==> config.mk <==
export PLATFORM = asap7
export DESIGN_NAME = vic_irq_sequencer_flat
export DESIGN_NICKNAME = d
export VERILOG_FILES = /design/src/rtl/vic_irq_sequencer_if.sv /design/src/rtl/vic_irq_sequencer.sv /design/src/flat_wrapper.sv
export SDC_FILE = /design/constraint.sdc
export NUM_CORES = 1
export LEC_CHECK = 0
export ABC_AREA = 0
export ABC_CLOCK_PERIOD_IN_PS = 310
export BUFFER_PORTS_ARGS = -buffer_cell BUFx2_ASAP7_75t_R
export CAP_MARGIN = 20
export CORE_MARGIN = 1.5
export CORE_UTILIZATION = 42
export CORNER = TC
export DETAILED_ROUTE_END_ITERATION = 8
export PLACE_DENSITY = 0.71
export SYNTH_ARGS = -nofsm -noshare
export SYNTH_HDL_FRONTEND = slang
export SYNTH_SLANG_ARGS = --single-unit
==> constraint.sdc <==
# times in ps, capacitances in fF
create_clock -name clk -period 310 [get_ports clk]
set_input_delay 15.5 -clock clk [delete_from_list [all_inputs] [get_ports clk]]
set_output_delay 15.5 -clock clk [all_outputs]
set_load 0.5 [all_outputs]
==> src/rtl/vic_irq_sequencer_if.sv <==
// Signal bundle between the Vic / core pipeline and the interrupt entry/return sequencer.
interface vic_irq_sequencer_if #(
    parameter int AW = 32
);
    logic          i_VIC_ctrl;
    logic [AW-1:0] i_VIC_iaddr;
    logic [AW-1:0] i_PC;
    logic [3:0]    i_CCodes;
    logic          i_reti_dec;
    logic          i_stall;
    logic          o_pc_sel;
    logic [AW-1:0] o_pc_target;
    logic          o_flush;
    logic [3:0]    o_CCodes;
    logic          o_CCodes_we;
    logic          o_reti;
    logic [3:0]    o_depth;
    logic          o_err;

    modport master (
        output i_VIC_ctrl, i_VIC_iaddr, i_PC, i_CCodes, i_reti_dec, i_stall,
        input  o_pc_sel, o_pc_target, o_flush, o_CCodes, o_CCodes_we, o_reti, o_depth, o_err
    );

    modport slave (
        input  i_VIC_ctrl, i_VIC_iaddr, i_PC, i_CCodes, i_reti_dec, i_stall,
        output o_pc_sel, o_pc_target, o_flush, o_CCodes, o_CCodes_we, o_reti, o_depth, o_err
    );
endinterface

==> src/rtl/vic_irq_sequencer.sv <==
// Interrupt entry/return sequencer: saves {PC, NZCV} on a LIFO nesting stack on entry,
// restores them on RETI and redirects fetch in both directions.
//
// state | meaning
// IDLE  | nothing in flight; pending RETI wins over pending request
// ENTRY | wait for an unstalled cycle, push {PC, NZCV}, redirect to the ISR vector
// EXIT  | wait for an unstalled cycle, pop, redirect to the saved PC, pulse o_reti
module vic_irq_sequencer #(
    parameter int DEPTH = 4,
    parameter int AW    = 32
) (
    input  logic               clk,
    input  logic               rst,
    vic_irq_sequencer_if.slave bus
);
    localparam int         IW      = (DEPTH > 1) ? $clog2(DEPTH) : 1;
    localparam logic [3:0] DEPTH_L = 4'(DEPTH);

    typedef enum logic [1:0] {
        S_IDLE  = 2'd0,
        S_ENTRY = 2'd1,
        S_EXIT  = 2'd2
    } state_t;

    state_t state_q, state_d;

    logic          req_q;
    logic [AW-1:0] vec_q;
    logic          reti_q;
    logic          err_q;
    logic [3:0]    depth_q;
    logic [3:0]    depth_d;
    logic [AW+3:0] stack_q [DEPTH];

    logic          req_any;
    logic          reti_any;
    logic          idle_exit;
    logic          idle_drop;
    logic          idle_entry;
    logic          fire_entry;
    logic          fire_exit;
    logic [IW-1:0] push_idx;
    logic [IW-1:0] pop_idx;
    logic [AW+3:0] top;

    // Pulses arriving this cycle are seen by IDLE directly so the redirect lands one cycle later.
    assign req_any    = req_q  | bus.i_VIC_ctrl;
    assign reti_any   = reti_q | bus.i_reti_dec;
    assign idle_exit  = (state_q == S_IDLE) && reti_any && (depth_q != 4'd0);
    assign idle_drop  = (state_q == S_IDLE) && reti_any && (depth_q == 4'd0);
    assign idle_entry = (state_q == S_IDLE) && !idle_exit && req_any && (depth_q < DEPTH_L);
    assign fire_entry = (state_q == S_ENTRY) && !bus.i_stall;
    assign fire_exit  = (state_q == S_EXIT)  && !bus.i_stall;

    assign push_idx = depth_q[IW-1:0];
    assign pop_idx  = depth_q[IW-1:0] - IW'(1);
    assign top      = stack_q[pop_idx];
    assign depth_d  = depth_q + {3'd0, fire_entry} - {3'd0, fire_exit};

    always_ff @(posedge clk or negedge rst) begin
        if (!rst) begin
            state_q <= S_IDLE;
        end else begin
            state_q <= state_d;
        end
    end

    always_comb begin
        state_d = state_q;
        case (state_q)
            S_IDLE: begin
                if (idle_exit) begin
                    state_d = S_EXIT;
                end else if (idle_entry) begin
                    state_d = S_ENTRY;
                end
            end
            S_ENTRY: begin
                if (!bus.i_stall) begin
                    state_d = S_IDLE;
                end
            end
            S_EXIT: begin
                if (!bus.i_stall) begin
                    state_d = S_IDLE;
                end
            end
            default: state_d = S_IDLE;
        endcase
    end

    always_comb begin
        bus.o_pc_sel    = 1'b0;
        bus.o_flush     = 1'b0;
        bus.o_pc_target = '0;
        bus.o_CCodes    = 4'd0;
        bus.o_CCodes_we = 1'b0;
        bus.o_reti      = 1'b0;
        bus.o_depth     = depth_d;
        bus.o_err       = err_q;
        if (fire_entry) begin
            bus.o_pc_sel    = 1'b1;
            bus.o_flush     = 1'b1;
            bus.o_pc_target = vec_q;
        end else if (fire_exit) begin
            bus.o_pc_sel    = 1'b1;
            bus.o_flush     = 1'b1;
            bus.o_pc_target = top[AW+3:4];
            bus.o_CCodes    = top[3:0];
            bus.o_CCodes_we = 1'b1;
            bus.o_reti      = 1'b1;
        end
    end

    // A pulse coinciding with the consuming strobe stays pending; a RETI at depth 0 is dropped.
    always_ff @(posedge clk or negedge rst) begin
        if (!rst) begin
            req_q   <= 1'b0;
            vec_q   <= '0;
            reti_q  <= 1'b0;
            err_q   <= 1'b0;
            depth_q <= 4'd0;
        end else begin
            req_q   <= bus.i_VIC_ctrl | (req_q & ~fire_entry);
            reti_q  <= ~idle_drop & (bus.i_reti_dec | (reti_q & ~fire_exit));
            depth_q <= depth_d;
            if (bus.i_VIC_ctrl) begin
                vec_q <= bus.i_VIC_iaddr;
            end
            if (idle_drop) begin
                err_q <= 1'b1;
            end
        end
    end

    always_ff @(posedge clk or negedge rst) begin
        if (!rst) begin
            for (int i = 0; i < DEPTH; i++) begin
                stack_q[i] <= '0;
            end
        end else if (fire_entry) begin
            stack_q[push_idx] <= {bus.i_PC, bus.i_CCodes};
        end
    end
endmodule

==> src/flat_wrapper.sv <==
// flat-port wrapper written by rule: the top's interface ports become plain ports
module vic_irq_sequencer_flat 
#(
    parameter int DEPTH = 4,
    parameter int AW    = 32
)
  (clk, rst, bus_i_VIC_ctrl, bus_i_VIC_iaddr, bus_i_PC, bus_i_CCodes, bus_i_reti_dec, bus_i_stall, bus_o_pc_sel, bus_o_pc_target, bus_o_flush, bus_o_CCodes, bus_o_CCodes_we, bus_o_reti, bus_o_depth, bus_o_err);
  vic_irq_sequencer_if #(.AW(AW)) bus_i ();
  input  logic clk;
  input  logic rst;
  input wire logic [$bits(bus_i.i_VIC_ctrl)-1:0] bus_i_VIC_ctrl;
  input wire logic [$bits(bus_i.i_VIC_iaddr)-1:0] bus_i_VIC_iaddr;
  input wire logic [$bits(bus_i.i_PC)-1:0] bus_i_PC;
  input wire logic [$bits(bus_i.i_CCodes)-1:0] bus_i_CCodes;
  input wire logic [$bits(bus_i.i_reti_dec)-1:0] bus_i_reti_dec;
  input wire logic [$bits(bus_i.i_stall)-1:0] bus_i_stall;
  output wire logic [$bits(bus_i.o_pc_sel)-1:0] bus_o_pc_sel;
  output wire logic [$bits(bus_i.o_pc_target)-1:0] bus_o_pc_target;
  output wire logic [$bits(bus_i.o_flush)-1:0] bus_o_flush;
  output wire logic [$bits(bus_i.o_CCodes)-1:0] bus_o_CCodes;
  output wire logic [$bits(bus_i.o_CCodes_we)-1:0] bus_o_CCodes_we;
  output wire logic [$bits(bus_i.o_reti)-1:0] bus_o_reti;
  output wire logic [$bits(bus_i.o_depth)-1:0] bus_o_depth;
  output wire logic [$bits(bus_i.o_err)-1:0] bus_o_err;
  assign bus_i.i_VIC_ctrl = bus_i_VIC_ctrl;
  assign bus_i.i_VIC_iaddr = bus_i_VIC_iaddr;
  assign bus_i.i_PC = bus_i_PC;
  assign bus_i.i_CCodes = bus_i_CCodes;
  assign bus_i.i_reti_dec = bus_i_reti_dec;
  assign bus_i.i_stall = bus_i_stall;
  assign bus_o_pc_sel = bus_i.o_pc_sel;
  assign bus_o_pc_target = bus_i.o_pc_target;
  assign bus_o_flush = bus_i.o_flush;
  assign bus_o_CCodes = bus_i.o_CCodes;
  assign bus_o_CCodes_we = bus_i.o_CCodes_we;
  assign bus_o_reti = bus_i.o_reti;
  assign bus_o_depth = bus_i.o_depth;
  assign bus_o_err = bus_i.o_err;
  vic_irq_sequencer #(.DEPTH(DEPTH), .AW(AW)) u_core (.clk(clk), .rst(rst), .bus(bus_i));
endmodule
==> asap7_excerpts/config.mk <==
# Some lines of asap7/config.mk
# A value set with ?= is a default, which the design's own settings replace.
export DONT_USE_CELLS          = *x1p*_ASAP7* *xp*_ASAP7*
export DONT_USE_CELLS          += SDF* ICG*
export IO_PLACER_H             ?= M4
export IO_PLACER_V             ?= M5
export MIN_ROUTING_LAYER       ?= M2
export MIN_CLK_ROUTING_LAYER   ?= M4
export MAX_ROUTING_LAYER       ?= M7
==> asap7_excerpts/tech.lef <==
# Some lines of asap7/lef/asap7_tech_1x_201209.lef
LAYER M1
  TYPE ROUTING ;
  DIRECTION VERTICAL ;
  PITCH 0.036 ;
  WIDTH 0.018 ;
END M1
LAYER M2
  TYPE ROUTING ;
  DIRECTION HORIZONTAL ;
  WIDTH 0.018 ;
  PITCH 0.045 0.036 ;
END M2
LAYER M3
  TYPE ROUTING ;
  DIRECTION VERTICAL ;
  PITCH 0.036 ;
  WIDTH 0.018 ;
END M3
LAYER M4
  TYPE ROUTING ;
  DIRECTION HORIZONTAL ;
  PITCH 0.048 ;
  WIDTH 0.024 ;
END M4
LAYER M5
  TYPE ROUTING ;
  DIRECTION VERTICAL ;
  PITCH 0.048 ;
  WIDTH 0.024 ;
END M5
LAYER M6
  TYPE ROUTING ;
  DIRECTION HORIZONTAL ;
  PITCH 0.064 ;
  WIDTH 0.032 ;
END M6
LAYER M7
  TYPE ROUTING ;
  DIRECTION VERTICAL ;
  PITCH 0.064 ;
  WIDTH 0.032 ;
  TYPE ROUTING ;
  DIRECTION VERTICAL ;
END M7
# Some lines of asap7/lef/asap7sc7p5t_28_R_1x_220121a.lef
SITE asap7sc7p5t
  CLASS CORE ;
  SIZE 0.054 BY 0.270 ;
END asap7sc7p5t
==> asap7_excerpts/setRC.tcl <==
# Some lines of asap7/setRC.tcl
# kohm/um and fF/um, for estimates until the routed wires are extracted.
set_layer_rc -layer M2 -resistance 4.62311E-02 -capacitance 1.84542E-01
set_layer_rc -layer M3 -resistance 3.63251E-02 -capacitance 1.53955E-01
set_layer_rc -layer M4 -resistance 2.03083E-02 -capacitance 1.89434E-01
set_layer_rc -layer M5 -resistance 1.93005E-02 -capacitance 1.71593E-01
set_layer_rc -layer M6 -resistance 1.18619E-02 -capacitance 1.76146E-01
set_layer_rc -layer M7 -resistance 1.25311E-02 -capacitance 1.47030E-01
set_wire_rc -signal -resistance 3.23151E-02 -capacitance 1.73323E-01
set_wire_rc -clock -resistance 5.13971E-02 -capacitance 1.44549E-01
==> asap7_excerpts/cells.lib <==
/* An excerpt, not the whole library; the values are those that the flow read. Cells: for some kinds
   of gate, the type with the most total area after synthesis of the first run. Some cells of the
   worst setup path after layout of the first run are included. Delay tables are given for some arcs
   of that path, cut to the rows and columns near its slews and loads. Of an arc's conditions, only
   those that set its delay on the path are kept. All files have the units and conditions of the
   first. Other cells, attributes and tables are omitted. */
/* asap7/lib/NLDM/asap7sc7p5t_AO_RVT_TT_nldm_211120.lib.gz */
library (asap7sc7p5t_AO_RVT_TT_nldm_211120) {
  delay_model : table_lookup;
  capacitive_load_unit (1,ff);
  leakage_power_unit : "1pW";
  time_unit : "1ps";
  voltage_unit : "1V";
  input_threshold_pct_fall : 50;
  input_threshold_pct_rise : 50;
  nom_temperature : 25;
  nom_voltage : 0.7;
  output_threshold_pct_fall : 50;
  output_threshold_pct_rise : 50;
  slew_lower_threshold_pct_fall : 10;
  slew_lower_threshold_pct_rise : 10;
  slew_upper_threshold_pct_fall : 90;
  slew_upper_threshold_pct_rise : 90;
  operating_conditions (PVT_0P7V_25C) {
    process : 1;
    temperature : 25;
    voltage : 0.7;
  }
  lu_table_template (delay_template_7x7_x1) {
    variable_1 : input_net_transition;
    variable_2 : total_output_net_capacitance;
  }
  cell (AO21x1_ASAP7_75t_R) {
    area : 0.08748;
    leakage_power () {
      value : 121.333;
    }
    pin (Y) {
      direction : output;
      function : "(A1 * A2) + (B)";
    }
    pin (A1) {
      direction : input;
      capacitance : 0.556025;
    }
    pin (A2) {
      direction : input;
      capacitance : 0.57002;
    }
    pin (B) {
      direction : input;
      capacitance : 0.570737;
    }
  }
  cell (AO32x1_ASAP7_75t_R) {
    area : 0.11664;
    pin (Y) {
      direction : output;
      function : "(A1 * A2 * A3) + (B1 * B2)";
      timing () {
        related_pin : "B1";
        timing_sense : positive_unate;
        timing_type : combinational;
        when : "(A1 * A2 * !A3 * B2)";
        cell_fall (delay_template_7x7_x1) {
          index_1 ("5, 10, 20");
          index_2 ("0.72, 1.44, 2.88");
          values ( \
            "28.1341, 31.5512, 37.2721", \
            "29.5465, 33.0748, 38.6973", \
            "32.463, 35.9005, 41.6236" \
          );
        }
      }
    }
    pin (A1) {
      direction : input;
      capacitance : 0.502399;
    }
    pin (A2) {
      direction : input;
      capacitance : 0.416872;
    }
    pin (A3) {
      direction : input;
      capacitance : 0.465327;
    }
    pin (B1) {
      direction : input;
      capacitance : 0.443051;
    }
    pin (B2) {
      direction : input;
      capacitance : 0.401133;
    }
  }
}
/* asap7/lib/NLDM/asap7sc7p5t_INVBUF_RVT_TT_nldm_220122.lib.gz */
library (asap7sc7p5t_INVBUF_RVT_TT_nldm_211120) {
  lu_table_template (delay_template_7x7_x1) {
    variable_1 : input_net_transition;
    variable_2 : total_output_net_capacitance;
  }
  cell (BUFx12f_ASAP7_75t_R) {
    area : 0.26244;
    pin (Y) {
      direction : output;
      function : "A";
      timing () {
        related_pin : "A";
        timing_sense : positive_unate;
        timing_type : combinational;
        cell_rise (delay_template_7x7_x1) {
          index_1 ("5, 10, 20, 40");
          index_2 ("5.76, 11.52");
          values ( \
            "15.1862, 17.7752", \
            "16.961, 19.547", \
            "20.194, 22.7676", \
            "25.062, 27.7024" \
          );
        }
      }
    }
    pin (A) {
      direction : input;
      capacitance : 2.34288;
    }
  }
  cell (BUFx2_ASAP7_75t_R) {
    area : 0.0729;
    pin (Y) {
      direction : output;
      function : "A";
      timing () {
        related_pin : "A";
        timing_sense : positive_unate;
        timing_type : combinational;
        cell_fall (delay_template_7x7_x1) {
          index_1 ("10, 20");
          index_2 ("1.44, 2.88, 5.76");
          values ( \
            "20.1543, 23.2247, 28.4881", \
            "23.8343, 26.8191, 32.0155" \
          );
        }
      }
    }
    pin (A) {
      direction : input;
      capacitance : 0.534279;
    }
  }
}
/* asap7/lib/NLDM/asap7sc7p5t_OA_RVT_TT_nldm_211120.lib.gz */
library (asap7sc7p5t_OA_RVT_TT_nldm_211120) {
  lu_table_template (delay_template_7x7_x1) {
    variable_1 : input_net_transition;
    variable_2 : total_output_net_capacitance;
  }
  cell (OA211x2_ASAP7_75t_R) {
    area : 0.11664;
    pin (Y) {
      direction : output;
      function : "(A1 * B * C) + (A2 * B * C)";
      timing () {
        related_pin : "B";
        timing_sense : positive_unate;
        timing_type : combinational;
        when : "(A1 * A2 * C)";
        cell_fall (delay_template_7x7_x1) {
          index_1 ("5, 10, 20, 40");
          index_2 ("1.44, 2.88");
          values ( \
            "35.09, 39.0991", \
            "36.8354, 40.8781", \
            "40.1358, 44.159", \
            "47.7278, 51.6978" \
          );
        }
      }
    }
    pin (A1) {
      direction : input;
      capacitance : 0.488092;
    }
    pin (A2) {
      direction : input;
      capacitance : 0.516908;
    }
    pin (B) {
      direction : input;
      capacitance : 0.393812;
    }
    pin (C) {
      direction : input;
      capacitance : 0.404454;
    }
  }
  cell (OAI21x1_ASAP7_75t_R) {
    area : 0.11664;
    leakage_power () {
      value : 140.085;
    }
    pin (Y) {
      direction : output;
      function : "(!A1 * !A2) + (!B)";
    }
    pin (A1) {
      direction : input;
      capacitance : 1.1124;
    }
    pin (A2) {
      direction : input;
      capacitance : 0.952497;
    }
    pin (B) {
      direction : input;
      capacitance : 1.25069;
    }
  }
}
/* asap7/lib/NLDM/asap7sc7p5t_SEQ_RVT_TT_nldm_220123.lib */
library (asap7sc7p5t_SEQ_RVT_TT_nldm_220123) {
  lu_table_template (delay_template_7x7) {
    variable_1 : input_net_transition;
    variable_2 : total_output_net_capacitance;
  }
  cell (DFFASRHQNx1_ASAP7_75t_R) {
    area : 0.37908;
    leakage_power () {
      value : 288.555;
    }
    pin (QN) {
      direction : output;
      function : "IQN";
      timing () {
        related_pin : "CLK";
        timing_sense : non_unate;
        timing_type : rising_edge;
        cell_rise (delay_template_7x7) {
          index_1 ("10, 20, 40");
          index_2 ("0.72, 1.44");
          values ( \
            "53.0107, 58.1956", \
            "56.3661, 61.5683", \
            "61.9452, 67.1315" \
          );
        }
      }
    }
    pin (CLK) {
      direction : input;
      capacitance : 0.462899;
    }
    pin (D) {
      direction : input;
      capacitance : 0.561679;
    }
    pin (RESETN) {
      direction : input;
      capacitance : 0.73979;
    }
    pin (SETN) {
      direction : input;
      capacitance : 1.07945;
    }
    ff (IQN,IQNN) {
      clear : "!SETN";
      clocked_on : "CLK";
      next_state : "!D";
      preset : "!RESETN";
    }
  }
}
/* asap7/lib/NLDM/asap7sc7p5t_SIMPLE_RVT_TT_nldm_211120.lib.gz */
library (asap7sc7p5t_SIMPLE_RVT_TT_nldm_211120) {
  lu_table_template (delay_template_7x7_x1) {
    variable_1 : input_net_transition;
    variable_2 : total_output_net_capacitance;
  }
  cell (NAND2x1_ASAP7_75t_R) {
    area : 0.08748;
    leakage_power () {
      value : 91.2355;
    }
    pin (Y) {
      direction : output;
      function : "(!A) + (!B)";
      timing () {
        related_pin : "B";
        timing_sense : negative_unate;
        timing_type : combinational;
        cell_fall (delay_template_7x7_x1) {
          index_1 ("10, 20");
          index_2 ("0.72, 1.44");
          values ( \
            "8.14373, 10.2745", \
            "10.2158, 13.1088" \
          );
        }
      }
    }
    pin (A) {
      direction : input;
      capacitance : 0.990183;
    }
    pin (B) {
      direction : input;
      capacitance : 0.990331;
    }
  }
}
== Use of the excerpt's cells after synthesis of the first run ==
{| class="wikitable"
|+ Cells by type
! cell !! count !! area of all instances (µm²)
|-
| DFFASRHQNx1 || 185 || 70.130
|-
| OAI21x1 || 105 || 12.247
|-
| NAND2x1 || 112 || 9.798
|-
| AO21x1 || 110 || 9.623
|-
| OA211x2 || 43 || 5.016
|-
| AO32x1 || 34 || 3.966
|-
| BUFx2 || 41 || 2.989
|-
| BUFx12f || 3 || 0.787
|-
| other types (18) || 309 || 24.903
|-
| all cells || 942 || 139.458
|}

== Worst setup path after layout of the first run, arc by arc ==
With extracted wires. A load is pins plus wire; the timer also models wire resistance, so a delay can differ from the table's value at that load.

* Path type: register -> output
* Clock arrival at the launching flip-flop: 86.4 ps

{| class="wikitable"
|+ Arc by arc
! cell !! timing arc !! edges !! input wire delay (ps) !! input slew (ps) !! output load (fF) !! cell delay (ps)
|-
| DFFASRHQNx1 || CLK -> QN || rise -> rise || 0.0 || 18.6 || 1.33 || 60.2
|-
| BUFx6f || A -> Y || rise -> rise || 0.1 || 25.0 || 8.31 || 24.8
|-
| BUFx12f || A -> Y || rise -> rise || 1.4 || 17.9 || 8.35 || 20.5
|-
| BUFx12f || A -> Y || rise -> rise || 0.7 || 11.9 || 11.18 || 19.1
|-
| NAND2x1 || B -> Y || rise -> fall || 1.6 || 15.5 || 0.55 || 8.7
|-
| OA211x2 || B -> Y || fall -> fall || 0.0 || 10.1 || 1.02 || 35.7
|-
| AO21x1 || B -> Y || fall -> fall || 0.2 || 13.9 || 1.81 || 27.3
|-
| AO32x1 || B1 -> Y || fall -> fall || 0.4 || 17.4 || 0.65 || 31.4
|-
| BUFx2 || A -> Y || fall -> fall || 0.1 || 11.3 || 0.67 || 19.0
|}

* Arrival: 337.4 ps
* Data required time: 294.5 ps
* Slack: -42.9 ps

==> metrics.txt, run 1 <==
status=finished with violations; failing checks=negative setup slack; leakage=152 nW; die width=21.2 µm; # rows=67; initial core utilization=0.424; post-route cell area=187 µm²; pre-CTS setup slack=21.9 ps; clk root buf=BUFx4; Hold Path Depth=4; CP Capture Type=output port; setup violators final=40; Worst-Skew Late Latency=87 ps; Pwr Density=17500 mW/mm²; sequential fraction of the synthesis area=0.503; RD Place Congestion=0.541; worst-path maximum fanout=13; M3 wire len=1820 µm; first-pass GRT wire length=5330 µm; RSZ-0062 raised after global routing=true; Core Box Area=329 µm²; Synth Instances=942; Synth area leader=DFFASRHQNx1; WL final=3600 µm; Synth top area share=0.503; Ys Warns=1; IO Count=118; Final ANT Viol Nets=0; Starting DRT DRC Count=215; Worst EP arrival=337 ps; via count=11100; Sinks on Clock Net=185; vias per cell=6.80; TritonCTS clock tree=done; PortBufs=117; distinct cell type count after synthesis=26; htree depth=4; Max Cap Violations=0; Avg Inst Size Synth=0.148 µm²; GRT Util Overall=0.0922; Hold WC Path Type=primary input to flip-flop; skew final=6.34 ps; final net count=1556; routed wire length per instance=2.21 µm; fin crit period=353 ps; DP Area=157 µm²; Ant. Diodes=0; clock slew at reported path FFs=19 ps; grt ovf=0; Die Y=21.2 µm; Slew @ Worst Pin=124 ps; critical path class=flip-flop to output port; Reg2Reg Setup Slack=4 ps; Final Slew Violations=0; crit path setup slack, layout=-42.9 ps; Num CTS Buffers=17; M2 WL=1290 µm; Slew headroom=0.612; number of global-route vias before repair=9849; die area=450 µm²; Synth Cell Area=139 µm²; dpl hpwl=2090 µm; M4 wire len=429 µm; drt first pass iters=4; Worst Setup Start Kind=flip-flop; Final Hold Viols=0; setup_tns=-1356 ps; Worst Reg-to-Reg Cells=8; synth top area cells=DFFASRHQNx1, OAI21x1, NAND2x1; share of cells above drive strength 1=0.428; clock buffer depth=2; Layout Area Growth over Synthesis=33.8%; Peak supply drop=5.97 mV; final critical-path share of the clock period=1.14; Util after Layout=0.567; WP data required=295 ps; Max Fclk=2830 MHz; drt drc=0; pin count of the biggest net entering global routing=65; register bit total from synthesis=185
[cell type report]
cell class,count,area [µm²]
Clock inverter,11,1.27
Clock buffer,21,3.99
Fill cell,1737,143
Multi-Input combinational cell,596,58.8
Tap cell,134,3.91
Tie cell,185,8.09
Timing Repair Buffer,414,36.6
Sequential cell,185,70.1
Inverter,84,3.78
[worst paths after layout]
| kind | startpoint | to |
|---|---|---|
| min reg2reg | u_core.req_q | u_core.req_q |
| max | u_core.depth_q[1] | bus_o_pc_target[6] |
| max reg2reg | u_core.depth_q[1] | u_core.stack_q[81] |
| max in group asynchronous | rst | u_core.stack_q[26] |
| min | bus_i_reti_dec | u_core.bus.o_err |
| min in group asynchronous | rst | u_core.stack_q[83] |
[cell usage in the layout, fill, tap and decap left out]
master        synthesis  layout
AND2x2               70      69
AND2x4                0       1
AND3x1                7       4
AND3x2                0       1
AND3x4                0       2
AND4x2                0       1
AO21x1              110     110
AO21x2               28      28
AO32x1               34      34
BUFx10                0      21
BUFx12                0       1
BUFx12f               3      16
BUFx2                41     314
BUFx3                21      50
BUFx4                 0       4
BUFx4f                3       4
BUFx5                 0       1
BUFx6f                8      21
BUFx8                 0       3
CKINVDCx5p33          0       1
DFFASRHQNx1         185     185
INVx1                83      82
INVx3                 0       2
INVx4                 0       4
INVx5                 0       4
INVx6                 0       2
NAND2x1             112     112
NOR2x1               38      37
NOR2x2                1       2
OA211x2              43      43
OA21x2                6       6
OA22x2                1       1
OAI21x1             105     105
OR2x2                34      34
OR5x1                 1       1
TIEHIx1               1     185
XNOR2x2               4       4
XOR2x2                1       1
[state kept, by name (all words and copies together), names as in the netlist]
name and flops:
u_core.req_q 1, u_core.vec_q 32, u_core.stack_q 144, u_core.reti_q 1, u_core.state_q 2, u_core.depth_q 4
u_core.bus.o_err 1
[cells in the mapped netlist]
master and count:
NOR2x2 1, BUFx12f 3, NOR2x1 38, AO21x2 28, BUFx6f 8, AO32x1 34, TIEHIx1 1, OR5x1 1
OR2x2 34, DFFASRHQNx1 185, INVx1 83, NAND2x1 112, BUFx4f 3, INVx2 1, AND2x2 70, OA211x2 43
AND3x1 7, OA22x2 1, OA21x2 6, BUFx3 21, XOR2x2 1, OAI21x1 105, XNOR2x2 4, AND4x1 1
BUFx2 41, AO21x1 110
[metrics by stage]
step                std cells  power (mW)  hold WS (ps)
finish                   1630        3.27          3.65
CTS                      1604        3.09          2.27
detailed placement       1336        2.36          41.5
global placement         1336        2.35          40.7
global route             1630        3.38          1.70
floorplan                1126        2.09         -5.66
[report_power, final]
part	total (mW)	internal [mW]	switching, mW
combinational	1.65	0.937	0.711
clock	0.563	0.283	0.280
sequential	1.06	0.929	0.133
[metal layers]
metal  track usage  vias to the layer above  part of all wire
M1               -                     4024                 -
M3           0.187                      754              0.50
M7               0                        -                 0
M6               0                        0                 0
M4          0.0226                       91              0.12
M5          0.0181                        0             0.018
M2           0.223                     6210              0.36
[cell families after synthesis]
logic type | after synthesis | share of synthesized area
compound gates | 327 | 0.247
simple gates | 264 | 0.166
flops | 185 | 0.503
buf+inv | 160 | 0.0776
xor+xnor | 5 | 0.00575
other cells | 1 | 0.000314
[worst max-delay path, stage by stage (launching register included)]
cell and delay, ps:
DFFASRHQNx1 60, BUFx6f 25, BUFx12f 20, BUFx12f 19, NAND2x1 9, OA211x2 36, AO21x1 27, AO32x1 31
BUFx2 19
[what timing repair did]
| action | in CTS | in global routing |
|---|---|---|
| endpoints found under the hold margin | 246 | 0 |
| setup buffers | 13 | 16 |
| pin swaps | 9 | 16 |
| setup endpoints to repair | 42 | 76 |
| hold buffers | 218 | 0 |
| gates cloned | 5 | 11 |
Power figures use the tool's default switching activity.
==> run 2: changes to the inputs <==
--- a/config.mk
+++ b/config.mk
@@ -12,6 +12,7 @@
 export CORE_MARGIN = 1.5
 export CORE_UTILIZATION = 42
 export CORNER = TC
+export CTS_BUF_LIST = BUFx2_ASAP7_75t_R BUFx4_ASAP7_75t_R BUFx8_ASAP7_75t_R
 export DETAILED_ROUTE_END_ITERATION = 8
 export PLACE_DENSITY = 0.71
 export SYNTH_ARGS = -nofsm -noshare
==> run 2 against run 1 <==
Net effect: the flow still finishes with violations (negative setup slack); utilization is 0.57 points lower; highest routed layer unchanged; fmax is 0.88% higher; sequential share of layout area is 0.38 points higher; flip-flop and latch count stayed put; die area stayed put; register-to-register slack worse by 18 ps; clock skew is 0.52 ps higher.
==> metrics.txt, run 2 (synthesis gave the netlist of run 1 again) <==
status=finished with violations; failing checks=negative setup slack; RD Place Congestion=0.541 (unchanged); die area=450 µm² (unchanged); DP Area=157 µm² (unchanged); biggest regs=u_core.stack_q x144, u_core.vec_q x32, u_core.depth_q x4; post-route cell area=185 µm² (-1.0%); M4 usage=0.0235 (+0.000938); Worst-Skew Late Latency=83 ps (-4 ps); Hold WC Path Type=primary input to flip-flop; Starting DRT DRC Count=201 (-6.5%); Critical path buffers and inverters=4 (unchanged); initial core utilization=0.424 (unchanged); Core Box Area=329 µm² (unchanged); drt drc=0 (unchanged); WP data required=295 ps (about the same); Num CTS Buffers=17 (unchanged); via count=11000 (-1.1%); clock buffer depth=2 (unchanged); PortBufs=117 (unchanged); CP startpoint=u_core.depth_q[1]; worst r2r src=u_core.depth_q[1]; Worst Setup Start Kind=flip-flop; Final ANT Viol Nets=0 (unchanged); Layout Area Growth over Synthesis=32.5%; worst setup path endpoint=bus_o_pc_target[6]; clk root buf=BUFx4; RSZ-0062 raised after global routing=true; share of cells above drive strength 1=0.429 (+0.000478); final net count=1552 (-0.26%); Util after Layout=0.561 (-0.00567); Final Hold Viols=0 (unchanged); # rows=67 (unchanged); M3 wire len=1800 µm (-1.4%); M2 GRT Util=0.221 (-0.00175); number of global-route vias before repair=9813 (-0.37%); Reg2Reg Setup Slack=-13 ps (-18 ps); grt peak-use layer=M2; Peak supply drop=5.17 mV (-13%); most common cell after layout, fill and taps aside=BUFx2; IO Count=118 (unchanged); critical path class=flip-flop to output port; die width=21.2 µm (unchanged); dpl hpwl=2090 µm (unchanged); worst-path maximum fanout=13 (unchanged); Die Y=21.2 µm (unchanged); first-pass GRT wire length=5300 µm (-0.53%); Slew headroom=0.619 (+0.00663); leakage=149 nW (-2.2%); crit path setup slack, layout=-39.9 ps (+3.08 ps); Pwr Density=16900 mW/mm² (-3.5%); htree depth=4 (unchanged); Sinks on Clock Net=185 (unchanged); vias per cell=6.74 (-0.89%); grt ovf=0 (unchanged); final critical-path share of the clock period=1.13 (-0.00992); M4 wire len=437 µm (+1.9%); Max Cap Violations=0 (unchanged); setup violators final=55 (+38%); TritonCTS clock tree=done; M2 WL=1300 µm (+0.70%); number of flip-flops in the largest register=144 (unchanged); WL final=3600 µm (-0.11%); Ant. Diodes=0 (unchanged); clock slew at reported path FFs=21 ps (+2 ps); Hold Slack=5.28 ps (+1.63 ps); DP Cell Count=1336 (unchanged); Max Fclk=2860 MHz (+0.88%); CP peak stage delay=61 ps (about the same); M3 usage=0.185 (-0.00118); Worst EP arrival=334 ps (-3 ps); most frequent cells in the layout=BUFx2, DFFASRHQNx1, TIEHIx1; skew final=6.86 ps (+0.521 ps); CP delay by family, top=compound AO/OA/AOI/OAI gates; Worst Reg-to-Reg Cells=9 (+1); pin count of the biggest net entering global routing=65 (unchanged); fin crit period=350 ps (-3.08 ps); Slew @ Worst Pin=122 ps (-2.12 ps); GRT Util Overall=0.0917 (-0.000482); RR Endpoint=u_core.stack_q[90]; drt first pass iters=3 (-1); crit-path cells=BUFx6f -> BUFx6f -> BUFx12f -> NAND2x1 -> OA211x2 -> AO21x1 -> AO32x1 -> BUFx2; Biggest register=u_core.stack_q; routed wire length per instance=2.21 µm (+0.13%); Crit-path slowest cell=DFFASRHQNx1; Worst path most repeated cell=BUFx6f; non-filler cells, final=1626 (-0.25%); Worst path depth=8 (unchanged); CP Capture Type=output port; setup_tns=-1420 ps (-64.3 ps); Final Slew Violations=0 (unchanged)
==> run 2: cell types whose count changed in the layout (fill, tap and decap cells not counted), moves of 6 or more <==
cell	previous run	this run
BUFx10	21	2
BUFx8	3	20
BUFx2	314	323
BUFx3	50	41
BUFx12f	16	10
==> run 2: worst min path at each step <==
stage,start,endpoint,slack [ps],depth (start not counted)
2_1_floorplan,rst,u_core.bus.o_err,-6,0
3_3_place_gp,rst,u_core.vec_q[6],41,1
3_5_place_dp,rst,u_core.vec_q[5],42,1
4_1_cts,bus_i_stall,u_core.state_q[1],0.004,4
5_1_grt,bus_i_VIC_iaddr[2],u_core.vec_q[2],2,5
6_report,bus_i_VIC_ctrl,u_core.vec_q[1],5,3
==> run 2: final cells by class <==
class                      count  area [µm²]
clock buffer                  20        3.32
clock inverter                12        1.33
fill                        1755         144
inverter                      84        3.75
multi-input combinational    596        59.1
sequential                   185        70.1
tap                          134        3.91
tie                          185        8.09
timing repair buffer         410        35.1
==> run 2: timing repair <==
action | in CTS | in global routing
hold endpoints to repair | 245 | 15
setup buffers | 13 | 12
hold buffers | 201 | 15
gates cloned | 5 | 12
pin swaps | 9 | 10
endpoints found under the setup margin | 42 | 76
==> run 2: through the flow <==
stage	power, mW	setup WS [ps]
final	3.13	-39.9
after global routing	3.23	-50.1
after CTS	3.02	-37.3
after detailed placement	2.36	21.9
after global placement	2.35	23.3
after floorplan	2.09	68.4
==> run 2: worst register-to-register path: stages (launching register included) <==
cell         delay, ps
DFFASRHQNx1         61
BUFx6f              23
BUFx6f              22
BUFx3               22
BUFx6f              21
BUFx3               19
AND4x2              58
BUFx12              42
NOR2x1              24
AO21x1              23
==> run 2: report_power, final <==
group	leakage [nW]	switching, mW	internal, mW
sequential	34.4	0.133	0.927
combinational	109	0.697	0.873
clock	5.83	0.270	0.225
total	149	1.10	2.03
==> run 2: routing by layer <==
layer	vias to the layer above	part of all wire
M5	0	0.019
M6	0	0
M3	750	0.50
M4	81	0.12
M1	4016	-
M2	6107	0.36
M7	-	0
